[config.mk]
export PLATFORM = ihp-sg13g2
export DESIGN_NAME = serial_sub_ctrl
export DESIGN_NICKNAME = d
export VERILOG_FILES = /design/src/rtl/serial_sub_ctrl.sv
export SDC_FILE = /design/constraint.sdc
export NUM_CORES = 1
export LEC_CHECK = 0
export BUFFER_PORTS_ARGS = -buffer_cell sg13g2_buf_1
export CAP_MARGIN = 20
export CORE_UTILIZATION = 54
export CTS_BUF_LIST = sg13g2_buf_4
export CTS_CLUSTER_SIZE = 6
export DETAILED_ROUTE_END_ITERATION = 10
export PLACE_DENSITY = 0.8
export SYNTH_ARGS = -nofsm -noshare
export SYNTH_HDL_FRONTEND = slang
export SYNTH_SLANG_ARGS = --single-unit
[constraint.sdc]
create_clock -name clk -period 1.48 [get_ports clk]
set_input_delay 0.296 -clock clk [delete_from_list [all_inputs] [get_ports clk]]
set_output_delay 0.296 -clock clk [all_outputs]
set_load 0.02 [all_outputs]
[src/rtl/serial_sub_ctrl.sv]
// Bit-serial subtractor: computes a - b - bin over WIDTH bits, one bit per
// clock, LSB first, using a single full_sub cell and a borrow flop.
// A start/busy/done handshake allows back-to-back operations. A start seen
// in the DONE cycle launches the next operation without an IDLE gap.

module full_sub (
    output logic D,
    output logic B,
    input  logic X,
    input  logic Y,
    input  logic Z
);
    assign D = X ^ Y ^ Z;
    assign B = (~X & Y) | (~(X ^ Y) & Z);
endmodule

module serial_sub_ctrl #(
    parameter int WIDTH = 8,
    localparam int CW   = $clog2(WIDTH + 1)
) (
    input  logic             clk,
    input  logic             rst,
    input  logic             start,
    input  logic [WIDTH-1:0] a,
    input  logic [WIDTH-1:0] b,
    input  logic             bin,
    output logic             busy,
    output logic             done,
    output logic [WIDTH-1:0] diff,
    output logic             bout
);

    typedef enum logic [1:0] {
        IDLE = 2'd0,
        RUN  = 2'd1,
        DONE = 2'd2
    } state_t;

    localparam logic [CW-1:0] LAST_BIT = CW'(WIDTH - 1);

    state_t           state;
    state_t           state_next;

    logic [WIDTH-1:0] a_sh;
    logic [WIDTH-1:0] b_sh;
    logic [WIDTH-1:0] d_sh;
    logic [WIDTH-1:0] d_next;
    logic             borrow_q;
    logic [CW-1:0]    cnt;

    logic             bit_d;
    logic             bit_b;

    logic             capture;
    logic             step;
    logic             finish;

    // Single subtractor cell, reused for every bit position.
    full_sub u_full_sub (
        .D (bit_d),
        .B (bit_b),
        .X (a_sh[0]),
        .Y (b_sh[0]),
        .Z (borrow_q)
    );

    // Result bits enter at the MSB, so after WIDTH steps bit 0 sits at the LSB.
    generate
        if (WIDTH == 1) begin : g_d_one
            assign d_next = bit_d;
        end else begin : g_d_multi
            assign d_next = {bit_d, d_sh[WIDTH-1:1]};
        end
    endgenerate

    // State register.
    always_ff @(posedge clk or posedge rst) begin
        if (rst) begin
            state <= IDLE;
        end else begin
            state <= state_next;
        end
    end

    // Next-state decode and control strobes for the datapath.
    always_comb begin
        state_next = state;
        capture    = 1'b0;
        step       = 1'b0;
        finish     = 1'b0;
        busy       = 1'b0;
        done       = 1'b0;
        unique case (state)
            IDLE: begin
                if (start) begin
                    capture    = 1'b1;
                    state_next = RUN;
                end
            end
            RUN: begin
                busy = 1'b1;
                step = 1'b1;
                if (cnt == LAST_BIT) begin
                    finish     = 1'b1;
                    state_next = DONE;
                end
            end
            DONE: begin
                done = 1'b1;
                if (start) begin
                    capture    = 1'b1;
                    state_next = RUN;
                end else begin
                    state_next = IDLE;
                end
            end
            default: begin
                state_next = IDLE;
            end
        endcase
    end

    // Operand shifters, borrow flop and bit counter.
    always_ff @(posedge clk or posedge rst) begin
        if (rst) begin
            a_sh     <= '0;
            b_sh     <= '0;
            d_sh     <= '0;
            borrow_q <= 1'b0;
            cnt      <= '0;
        end else if (capture) begin
            a_sh     <= a;
            b_sh     <= b;
            borrow_q <= bin;
            cnt      <= '0;
        end else if (step) begin
            a_sh     <= a_sh >> 1;
            b_sh     <= b_sh >> 1;
            d_sh     <= d_next;
            borrow_q <= bit_b;
            cnt      <= cnt + CW'(1);
        end
    end

    // Result registers: updated only on the final bit, held otherwise.
    always_ff @(posedge clk or posedge rst) begin
        if (rst) begin
            diff <= '0;
            bout <= 1'b0;
        end else if (finish) begin
            diff <= d_next;
            bout <= bit_b;
        end
    end

endmodule
==> results.txt, run 1 <==
Detailed Route WL: 4650 um
ANT cells: 0
Max frequency: 813 MHz
Metal2 Wirelength: 2640 um
CTS H-Tree Depth: 3
Post-synthesis register bit count: 39
RSZ-0062 raised after global routing: no
DRT iter0 DRCs: 60
Worst setup SP type: register
Num CTS Buffers: 9
Biggest area consumer among synthesized cells: dfrbpq_1
Metal3 wire length: 1960 um
Post-cts resize count: 0
Max clock buf depth: 2
Die Wd: 109 um
Most frequent cells in the layout: 45 x buf_1, 39 x dfrbpq_1, 30 x nand2_1, 17 x a22oi_1, 16 x mux2_1
Taps Inserted: 0
Via density: 6.06
Starting Density: 55.9%
Area grow syn2layout: 13.5%
Leakage: 138 nW
Largest net degree at the start of global routing: 9
# DRC: 0
Fin crit period: 1.23 ns
CTS Hold Buffers Added: 0
GP Congestion: 0.501
WL Metal4: 52 um
Synth top area share: 64.8%
Clock latency on the worst-skew pair: 0.22 ns
Share of layout cells above drive strength 1: 6.99%
Final hold vios: 0
Synth cell types: 20
Routed vias: 1127
Clock Skew: 0.00370 ns
Critical Path RT: 1.18 ns
Vias in the first global route: 1225
Least-Margin Pin Slew: 0.265 ns
Mapped Area: 2950 um^2
Gr usage total: 5.94%
Final net count: 207
MaxCap Viol Count: 0
Max rail drop VDD: 0.00739 V
Mapped Cells: 137
Max-fanout violation count: 0
CTS root buf: buf_4
Slew margin rel.: 89.4%
Row cnt: 19
Critical Path AT: 0.93 ns
CORE AREA: 5270 um^2
Congestion Overflow GR: 0
I/O Buffers: 30
Io pins: 31
Syn_nets: 157
CP endpoint kind: output pin
YS warnings: 1
Status: finished clean
DR top layer: Metal4
Slew Viols, Final: 0
TritonCTS clock tree: done
First-pass GRT wire length: 7730 um
Drt first pass iters: 4
Most common cell after layout, fill and taps aside: buf_1
Register area share after synthesis: 64.8%
Initial antenna violation count: 0
Setup violators final: 0
Setup TNS: 0 ns
Antenna Violating Nets Remaining: 0
Period utilization: 83.2%
Post-CTS Setup Inserts: 0
Crit Path Max Fanout: 8
Clk sinks: 39
DPL Wire Length: 3620 um
Synth area leaders: dfrbpq_1 65%, mux2_1 9.8%, nand2_1 7.4%
PwrDens: 1080 nW/um^2
Worst Hold Class: primary input to register
Syn avg cell area: 21.5 um^2
Avg WL per Cell: 25.0 um
CP Class: register to output pin
Clock-pin slew on the worst setup and hold paths: 0.04 ns
Die footprint: 11900 um^2
Power Total: 3.61 mW
Die Ht: 109 um
critical path: stages (launching register included):
cell and delay, ns:
dfrbpq_1 0.19, nand2b_2 0.14, inv_4 0.05, buf_1 0.17, buf_1 0.17
area by class of cell:
class                      instances  area, um^2
multi-input combinational         87         942
inverter                           5        32.7
fill                             266        1930
clock inverter                     1        5.44
sequential                        39        1910
timing repair buffer              45         327
clock buffer                       9         131
where the power goes:
group	total, mW	internal (mW)	switching [mW]
sequential	2.29	2.10	0.190
combinational	0.873	0.416	0.456
clock	0.448	0.225	0.224
synthesized netlist by cell type:
master / number
dfrbpq_1: 39
nor2_1: 3
a21oi_1: 1
nand3_1: 3
xnor2_1: 3
nand2_1: 30
xor2_1: 2
inv_4: 1
nor2b_1: 3
nand2b_1: 3
buf_1: 3
buf_2: 2
nor2_2: 2
mux2_1: 16
nand2b_2: 1
o21ai_1: 2
inv_1: 4
a22oi_1: 17
buf_8: 1
or2_1: 1
stage by stage:
stage / cells / worst slack, ns / instance area, um^2 / util [%] / hold WS, ns
detailed placement: 176 / 0.305 / 3210 / 60.9 / 0.279
floorplan: 137 / 0.297 / 2950 / - / 0.266
finish: 186 / 0.249 / 3350 / 63.5 / 0.270
CTS: 186 / 0.241 / 3350 / 63.5 / 0.264
global route: 186 / 0.175 / 3350 / 63.5 / 0.262
global placement: 176 / 0.368 / 3210 / 60.9 / 0.276
cells by family (layout without fill, tap and decap cells):
| family | Yosys count | count (layout) | synth area share, % |
|---|---|---|---|
| muxes | 16 | 16 | 9.85 |
| buffers and inverters | 11 | 60 | 3.26 |
| and+or+nand+nor | 46 | 46 | 12.4 |
| xor gates and xnor gates | 5 | 5 | 2.46 |
| DFF | 39 | 39 | 64.8 |
| AOI/OAI and AO/OA | 20 | 20 | 7.18 |
sequential cells by signal, indices dropped and copies added (netlist names):
name      flops
a_sh          8
state         2
b_sh          8
bout          1
diff          8
cnt           4
borrow_q      1
d_sh          7
worst paths after layout:
path / end / cells after the start / slack [ns] / start
max: busy / 4 / 0.25 / state[1]
min: a_sh[7] / 3 / 0.27 / a[7]
max reg2reg: diff[4] / 5 / 0.35 / cnt[0]
min reg2reg: b_sh[5] / 2 / 0.29 / b_sh[5]
max in group asynchronous: b_sh[1] / 3 / 0.78 / rst
min in group asynchronous: a_sh[6] / 2 / 0.41 / rst
per-layer routing:
| metal | vias to the layer above | GRT usage, % |
|---|---|---|
| Metal5 | - | 0 |
| Metal2 | 521 | 15.7 |
| Metal4 | 0 | 0 |
| Metal3 | 9 | 8.97 |
| Metal1 | 597 | - |
Note: power is estimated with default switching activity, not from simulation.
==> inputs of run 2 (changes only) <==
Clock period 1.48 ns to 1.2 ns, I/O delays scaled along.
==> results.txt, run 2 (synthesis results as in run 1) <==
Period utilization: 85.2%
ANT cells: 0 (unchanged)
Critical Path RT: 1.30 ns (was 1.18 ns)
CORE AREA: 5270 um^2 (unchanged)
Starting Density: 55.9% (unchanged)
RSZ-0062 raised after global routing: no (unchanged)
First-pass GRT wire length: 7570 um (was 7730 um)
Io pins: 31 (unchanged)
Status: finished clean (unchanged)
FF-to-FF path depth: 5 (unchanged)
CP max stage delay: 0.22 ns (was 0.19 ns)
CTS Hold Buffers Added: 0 (unchanged)
CP Class: register to register (was register to output pin)
Post-Place Cells: 178 (was 176)
TritonCTS clock tree: done (unchanged)
Post-route cell area: 3380 um^2 (was 3350 um^2)
CP Cell Sequence: nand3_1, or2_1, nor2_2, buf_1, mux2_1 (was nand2b_2, inv_4, buf_1, buf_1)
Most common cell after layout, fill and taps aside: buf_1 (unchanged)
Clock-pin slew on the worst setup and hold paths: 0.04 ns (about the same)
Buf/Inv on CP: 1 (was 3)
Antenna Violating Nets Remaining: 0 (unchanged)
Setup violators final: 0 (unchanged)
Die Ht: 109 um (unchanged)
Worst R2R Setup Slack: 0.18 ns (was 0.35 ns)
CTS root buf: buf_4 (unchanged)
Share of layout cells above drive strength 1: 9.04% (was 6.99%)
Drt first pass iters: 4 (unchanged)
Multi-input gate area: 942 um^2 (unchanged)
Crit-path leading delay family: simple AND/OR/NAND/NOR gates (was buffers and inverters)
Dpl cell area: 3250 um^2 (was 3210 um^2)
Clock latency on the worst-skew pair: 0.22 ns (about the same)
Vias in the first global route: 1185 (was 1225)
Die Wd: 109 um (unchanged)
Final net count: 209 (was 207)
DRT iter0 DRCs: 67 (was 60)
Hold_ws: 0.209 ns (was 0.270 ns)
Leakage: 136 nW (was 138 nW)
Crit path from: cnt[0] (was state[1])
Num CTS Buffers: 9 (unchanged)
Fin crit period: 1.02 ns
Via density: 5.99 (was 6.06)
WHS Path Cells: 3 (unchanged)
Crit Path Max Fanout: 5 (was 8)
Fill count: 263 (was 266)
Slew Viols, Final: 0 (unchanged)
Detailed Route WL: 4470 um (was 4650 um)
Reg2reg end: diff[1] (was diff[4])
Row cnt: 19 (unchanged)
CP max-delay cell: dfrbpq_1 (unchanged)
WL Metal4: 67 um (was 52 um)
Clk sinks: 39 (unchanged)
CTS H-Tree Depth: 3 (unchanged)
Congestion Overflow GR: 0 (unchanged)
Most frequent cells in the layout: 43 x buf_1, 39 x dfrbpq_1, 30 x nand2_1, 17 x a22oi_1, 16 x mux2_1 (was 45 x buf_1, 39 x dfrbpq_1, 30 x nand2_1, 17 x a22oi_1, 16 x mux2_1)
Slew margin rel.: 90.9% (was 89.4%)
Worst Hold Path EP: b_sh[7] (was a_sh[7])
Least-Margin Pin Slew: 0.229 ns (was 0.265 ns)
Taps Inserted: 0 (unchanged)
Area grow syn2layout: 14.8% (was 13.5%)
Max-fanout violation count: 0 (unchanged)
Die footprint: 11900 um^2 (unchanged)
Gr usage total: 5.90% (was 5.94%)
CP endpoint kind: register (was output pin)
Final std cells w/o fill: 188 (was 186)
GP Congestion: 0.491 (was 0.501)
Clock Skew: 0.00230 ns (was 0.00370 ns)
Register Area: 1910 um^2 (unchanged)
Final core utilization: 64.2% (was 63.5%)
Routed vias: 1127 (unchanged)
Post-cts resize count: 0 (unchanged)
Initial antenna violation count: 0 (unchanged)
Final hold vios: 0 (unchanged)
Post-CTS Setup Inserts: 0 (unchanged)
Metal3 wire length: 1880 um (was 1960 um)
Max rail drop VDD: 0.00846 V (was 0.00739 V)
PwrDens: 1320 nW/um^2 (was 1080 nW/um^2)
Max frequency: 978 MHz
DPL Wire Length: 3570 um (was 3620 um)
Max clock buf depth: 2 (unchanged)
Worst path depth: 5 (was 4)
Largest net degree at the start of global routing: 9 (unchanged)
Worst setup SP type: register (unchanged)
MaxCap Viol Count: 0 (unchanged)
Worst r2r src: cnt[0] (unchanged)
Setup TNS: 0 ns (unchanged)
# DRC: 0 (unchanged)
I/O Buffers: 30 (unchanged)
Worst hold start: b[7] (was a[7])
Avg WL per Cell: 23.8 um (was 25.0 um)
Biggest regs: a_sh x8, b_sh x8, diff x8 (unchanged)
Worst Hold Class: primary input to register (unchanged)
Critical Path AT: 1.13 ns (was 0.93 ns)
Metal2 Wirelength: 2530 um (was 2640 um)
run 2: how the worst max path moves through the flow:
stage	end	slack, ns
after detailed placement	diff[1]	0.18
after global placement	a_sh[2]	0.21
final	diff[1]	0.18
after global routing	diff[1]	0.09
after CTS	diff[1]	0.17
after floorplan	a_sh[0]	0.07
run 2: layout make-up:
| cell class | count | share of cell area [%] |
|---|---|---|
| Inverter | 5 | 0.965 |
| Sequential cell | 39 | 56.5 |
| Clock buffer | 9 | 3.86 |
| Multi-Input combinational cell | 87 | 27.8 |
| Clock inverter | 1 | 0.161 |
| Timing Repair Buffer | 47 | 10.7 |
run 2: through the flow:
stage | total power [mW] | setup WS [ns]
6_report | 4.45 | 0.178
3_5_place_dp | 3.95 | 0.179
5_1_grt | 4.72 | 0.0857
2_1_floorplan | 3.61 | 0.0735
3_3_place_gp | 3.87 | 0.207
4_1_cts | 4.49 | 0.171
run 2: power breakdown:
part | internal (mW) | switching, mW
sequential | 2.59 | 0.225
clock | 0.277 | 0.265
combinational | 0.525 | 0.570
total | 3.39 | 1.06
run 2: worst reg2reg max path: cells and delay by family, from the launching register on:
kind | cells | stage delay, ns
and+or+nand+nor | 3 | 0.32
buffers and inverters | 1 | 0.16
DFF | 1 | 0.22
muxes | 1 | 0.20
run 2: per-layer routing:
metal	GRT usage [%]	vias up	share of wire [%]
Metal4	0	0	1.5
Metal3	8.17	12	42
Metal5	0	-	0
Metal1	-	604	-
Metal2	16.6	511	57
==> inputs of run 3 (changes only) <==
Settings changed: BUFFER_PORTS_ARGS -buffer_cell sg13g2_buf_1 to -buffer_cell sg13g2_buf_2.
==> results.txt, run 3 (synthesis results as in run 1) <==
Fin crit period: 1.08 ns (was 1.02 ns)
Antenna Violating Nets Remaining: 0 (unchanged)
Congestion Overflow GR: 0 (unchanged)
DPL Wire Length: 3740 um (was 3570 um)
CORE AREA: 5270 um^2 (unchanged)
CP max-delay cell: dfrbpq_1 (unchanged)
Num CTS Buffers: 9 (unchanged)
Taps Inserted: 0 (unchanged)
CTS root buf: buf_4 (unchanged)
Worst r2r src: cnt[0] (unchanged)
Status: finished clean (unchanged)
Fill count: 254 (was 263)
Drt first pass iters: 6 (was 4)
Worst setup SP type: register (unchanged)
Max frequency: 928 MHz (was 978 MHz)
Detailed Route WL: 4710 um (was 4470 um)
Io pins: 31 (unchanged)
Period utilization: 89.8% (was 85.2%)
Clock-pin slew on the worst setup and hold paths: 0.04 ns (about the same)
Biggest regs: a_sh x8, b_sh x8, diff x8 (unchanged)
Most Crowded Layer GR: Metal2 (unchanged)
Metal3 Resource Use GR: 8.73% (was 8.17%)
Starting Density: 55.9% (unchanged)
CP Cell Sequence: nand3_1, or2_1, nor2_2, buf_2, mux2_1 (was nand3_1, or2_1, nor2_2, buf_1, mux2_1)
Most frequent cells in the layout: 39 x dfrbpq_1, 35 x buf_2, 30 x nand2_1, 17 x a22oi_1, 16 x mux2_1 (was 43 x buf_1, 39 x dfrbpq_1, 30 x nand2_1, 17 x a22oi_1, 16 x mux2_1)
GP Congestion: 0.500 (was 0.491)
Final hold vios: 0 (unchanged)
Setup TNS: 0 ns (unchanged)
Die Wd: 109 um (unchanged)
Leakage: 136 nW (about the same)
Slew margin rel.: 90.6% (was 90.9%)
Pre-CTS setup slack: 0.118 ns (was 0.179 ns)
Vias in the first global route: 1249 (was 1185)
Final net count: 208 (was 209)
Critical Path AT: 1.18 ns (was 1.13 ns)
CTS H-Tree Depth: 3 (unchanged)
Max rail drop VDD: 0.00631 V (was 0.00846 V)
Final worst setup slack: 0.123 ns (was 0.178 ns)
Post-cts resize count: 0 (unchanged)
Clock latency on the worst-skew pair: 0.22 ns (about the same)
Metal3 wire length: 1960 um (was 1880 um)
First-pass GRT wire length: 7750 um (was 7570 um)
Area grow syn2layout: 16.5% (was 14.8%)
Metal2 Wirelength: 2710 um (was 2530 um)
Clk sinks: 39 (unchanged)
Clock Skew: 0.00522 ns (was 0.00230 ns)
Worst hold start: start (was b[7])
CP Class: register to register (unchanged)
Crit path from: cnt[0] (unchanged)
PwrDens: 1310 nW/um^2 (was 1320 nW/um^2)
CP max stage delay: 0.22 ns (about the same)
Via density: 6.00 (was 5.99)
Routed vias: 1122 (was 1127)
Worst Hold Class: primary input to register (unchanged)
WL Metal4: 33 um (was 67 um)
Crit-path leading delay family: simple AND/OR/NAND/NOR gates (unchanged)
Metal2 GRT Util: 16.0% (was 16.6%)
Gr usage total: 5.93% (was 5.90%)
Max clock buf depth: 2 (unchanged)
Share of layout cells above drive strength 1: 26.2% (was 9.04%)
CTS Hold Buffers Added: 0 (unchanged)
Max-fanout violation count: 0 (unchanged)
Critical Path RT: 1.30 ns (about the same)
Crit Path Max Fanout: 6 (was 5)
FF-to-FF path depth: 5 (unchanged)
MaxCap Viol Count: 0 (unchanged)
DRT iter0 DRCs: 66 (was 67)
Post-CTS Setup Inserts: 0 (unchanged)
Least-Margin Pin Slew: 0.235 ns (was 0.229 ns)
Initial antenna violation count: 0 (unchanged)
WHS Path Cells: 3 (unchanged)
Worst path depth: 5 (unchanged)
Setup violators final: 0 (unchanged)
Die Ht: 109 um (unchanged)
Routing usage on Metal4: 0% (unchanged)
Row cnt: 19 (unchanged)
Largest net degree at the start of global routing: 9 (unchanged)
Buf/Inv on CP: 1 (unchanged)
I/O Buffers: 30 (unchanged)
# DRC: 0 (unchanged)
TritonCTS clock tree: done (unchanged)
Avg WL per Cell: 25.2 um (was 23.8 um)
Die footprint: 11900 um^2 (unchanged)
CP endpoint kind: register (unchanged)
Slew Viols, Final: 0 (unchanged)
Most common cell after layout, fill and taps aside: dfrbpq_1 (was buf_1)
RSZ-0062 raised after global routing: no (unchanged)
ANT cells: 0 (unchanged)
[run 3: cell types whose count changed in the layout (fill, tap and decap cells not counted)]
cell / before / now
buf_1: 43 / 10
buf_2: 3 / 35
[run 3: metrics by stage]
step	cells	hold slack, ns	util (%)	total power, mW	cell area [um^2]
2_1_floorplan	137	0.266	-	3.61	2950
3_3_place_gp	177	0.276	62.5	3.92	3300
3_5_place_dp	177	0.282	62.5	4.00	3300
4_1_cts	187	0.212	65.1	4.54	3430
5_1_grt	187	0.208	65.1	4.76	3430
6_report	187	0.217	65.1	4.51	3430
[run 3: final timing paths]
path                       endpoint  slack [ns]
setup reg to reg            diff[3]        0.12
min in group asynchronous   d_sh[2]        0.36
hold / removal             state[0]        0.22
setup / recovery            diff[3]        0.12
max in group asynchronous   a_sh[3]        0.52
hold reg to reg             b_sh[3]        0.29
[run 3: power breakdown]
group / switching (mW) / internal (mW) / total [mW]
combinational: 0.572 / 0.566 / 1.14
sequential: 0.233 / 2.59 / 2.82
clock: 0.272 / 0.277 / 0.549
total: 1.08 / 3.43 / 4.51
[run 3: per-layer routing]
metal / part of all wire (%) / up-vias
Metal4: 0.70 / 0
Metal5: 0 / -
Metal1: - / 597
Metal2: 58 / 519
Metal3: 42 / 6
[run 3: worst reg2reg max path: stages (launching register included)]
cell,delay [ns]
dfrbpq_1,0.22
nand3_1,0.11
or2_1,0.14
nor2_2,0.14
buf_2,0.17
mux2_1,0.18
[run 3: final cells by class]
| class | instances | area (um^2) | area share, % |
|---|---|---|---|
| inverter | 5 | 32.7 | 0.951 |
| clock inverter | 1 | 5.44 | 0.158 |
| clock buffer | 9 | 131 | 3.80 |
| sequential | 39 | 1910 | 55.6 |
| timing repair buffer | 46 | 414 | 12.0 |
| multi-input combinational | 87 | 942 | 27.4 |
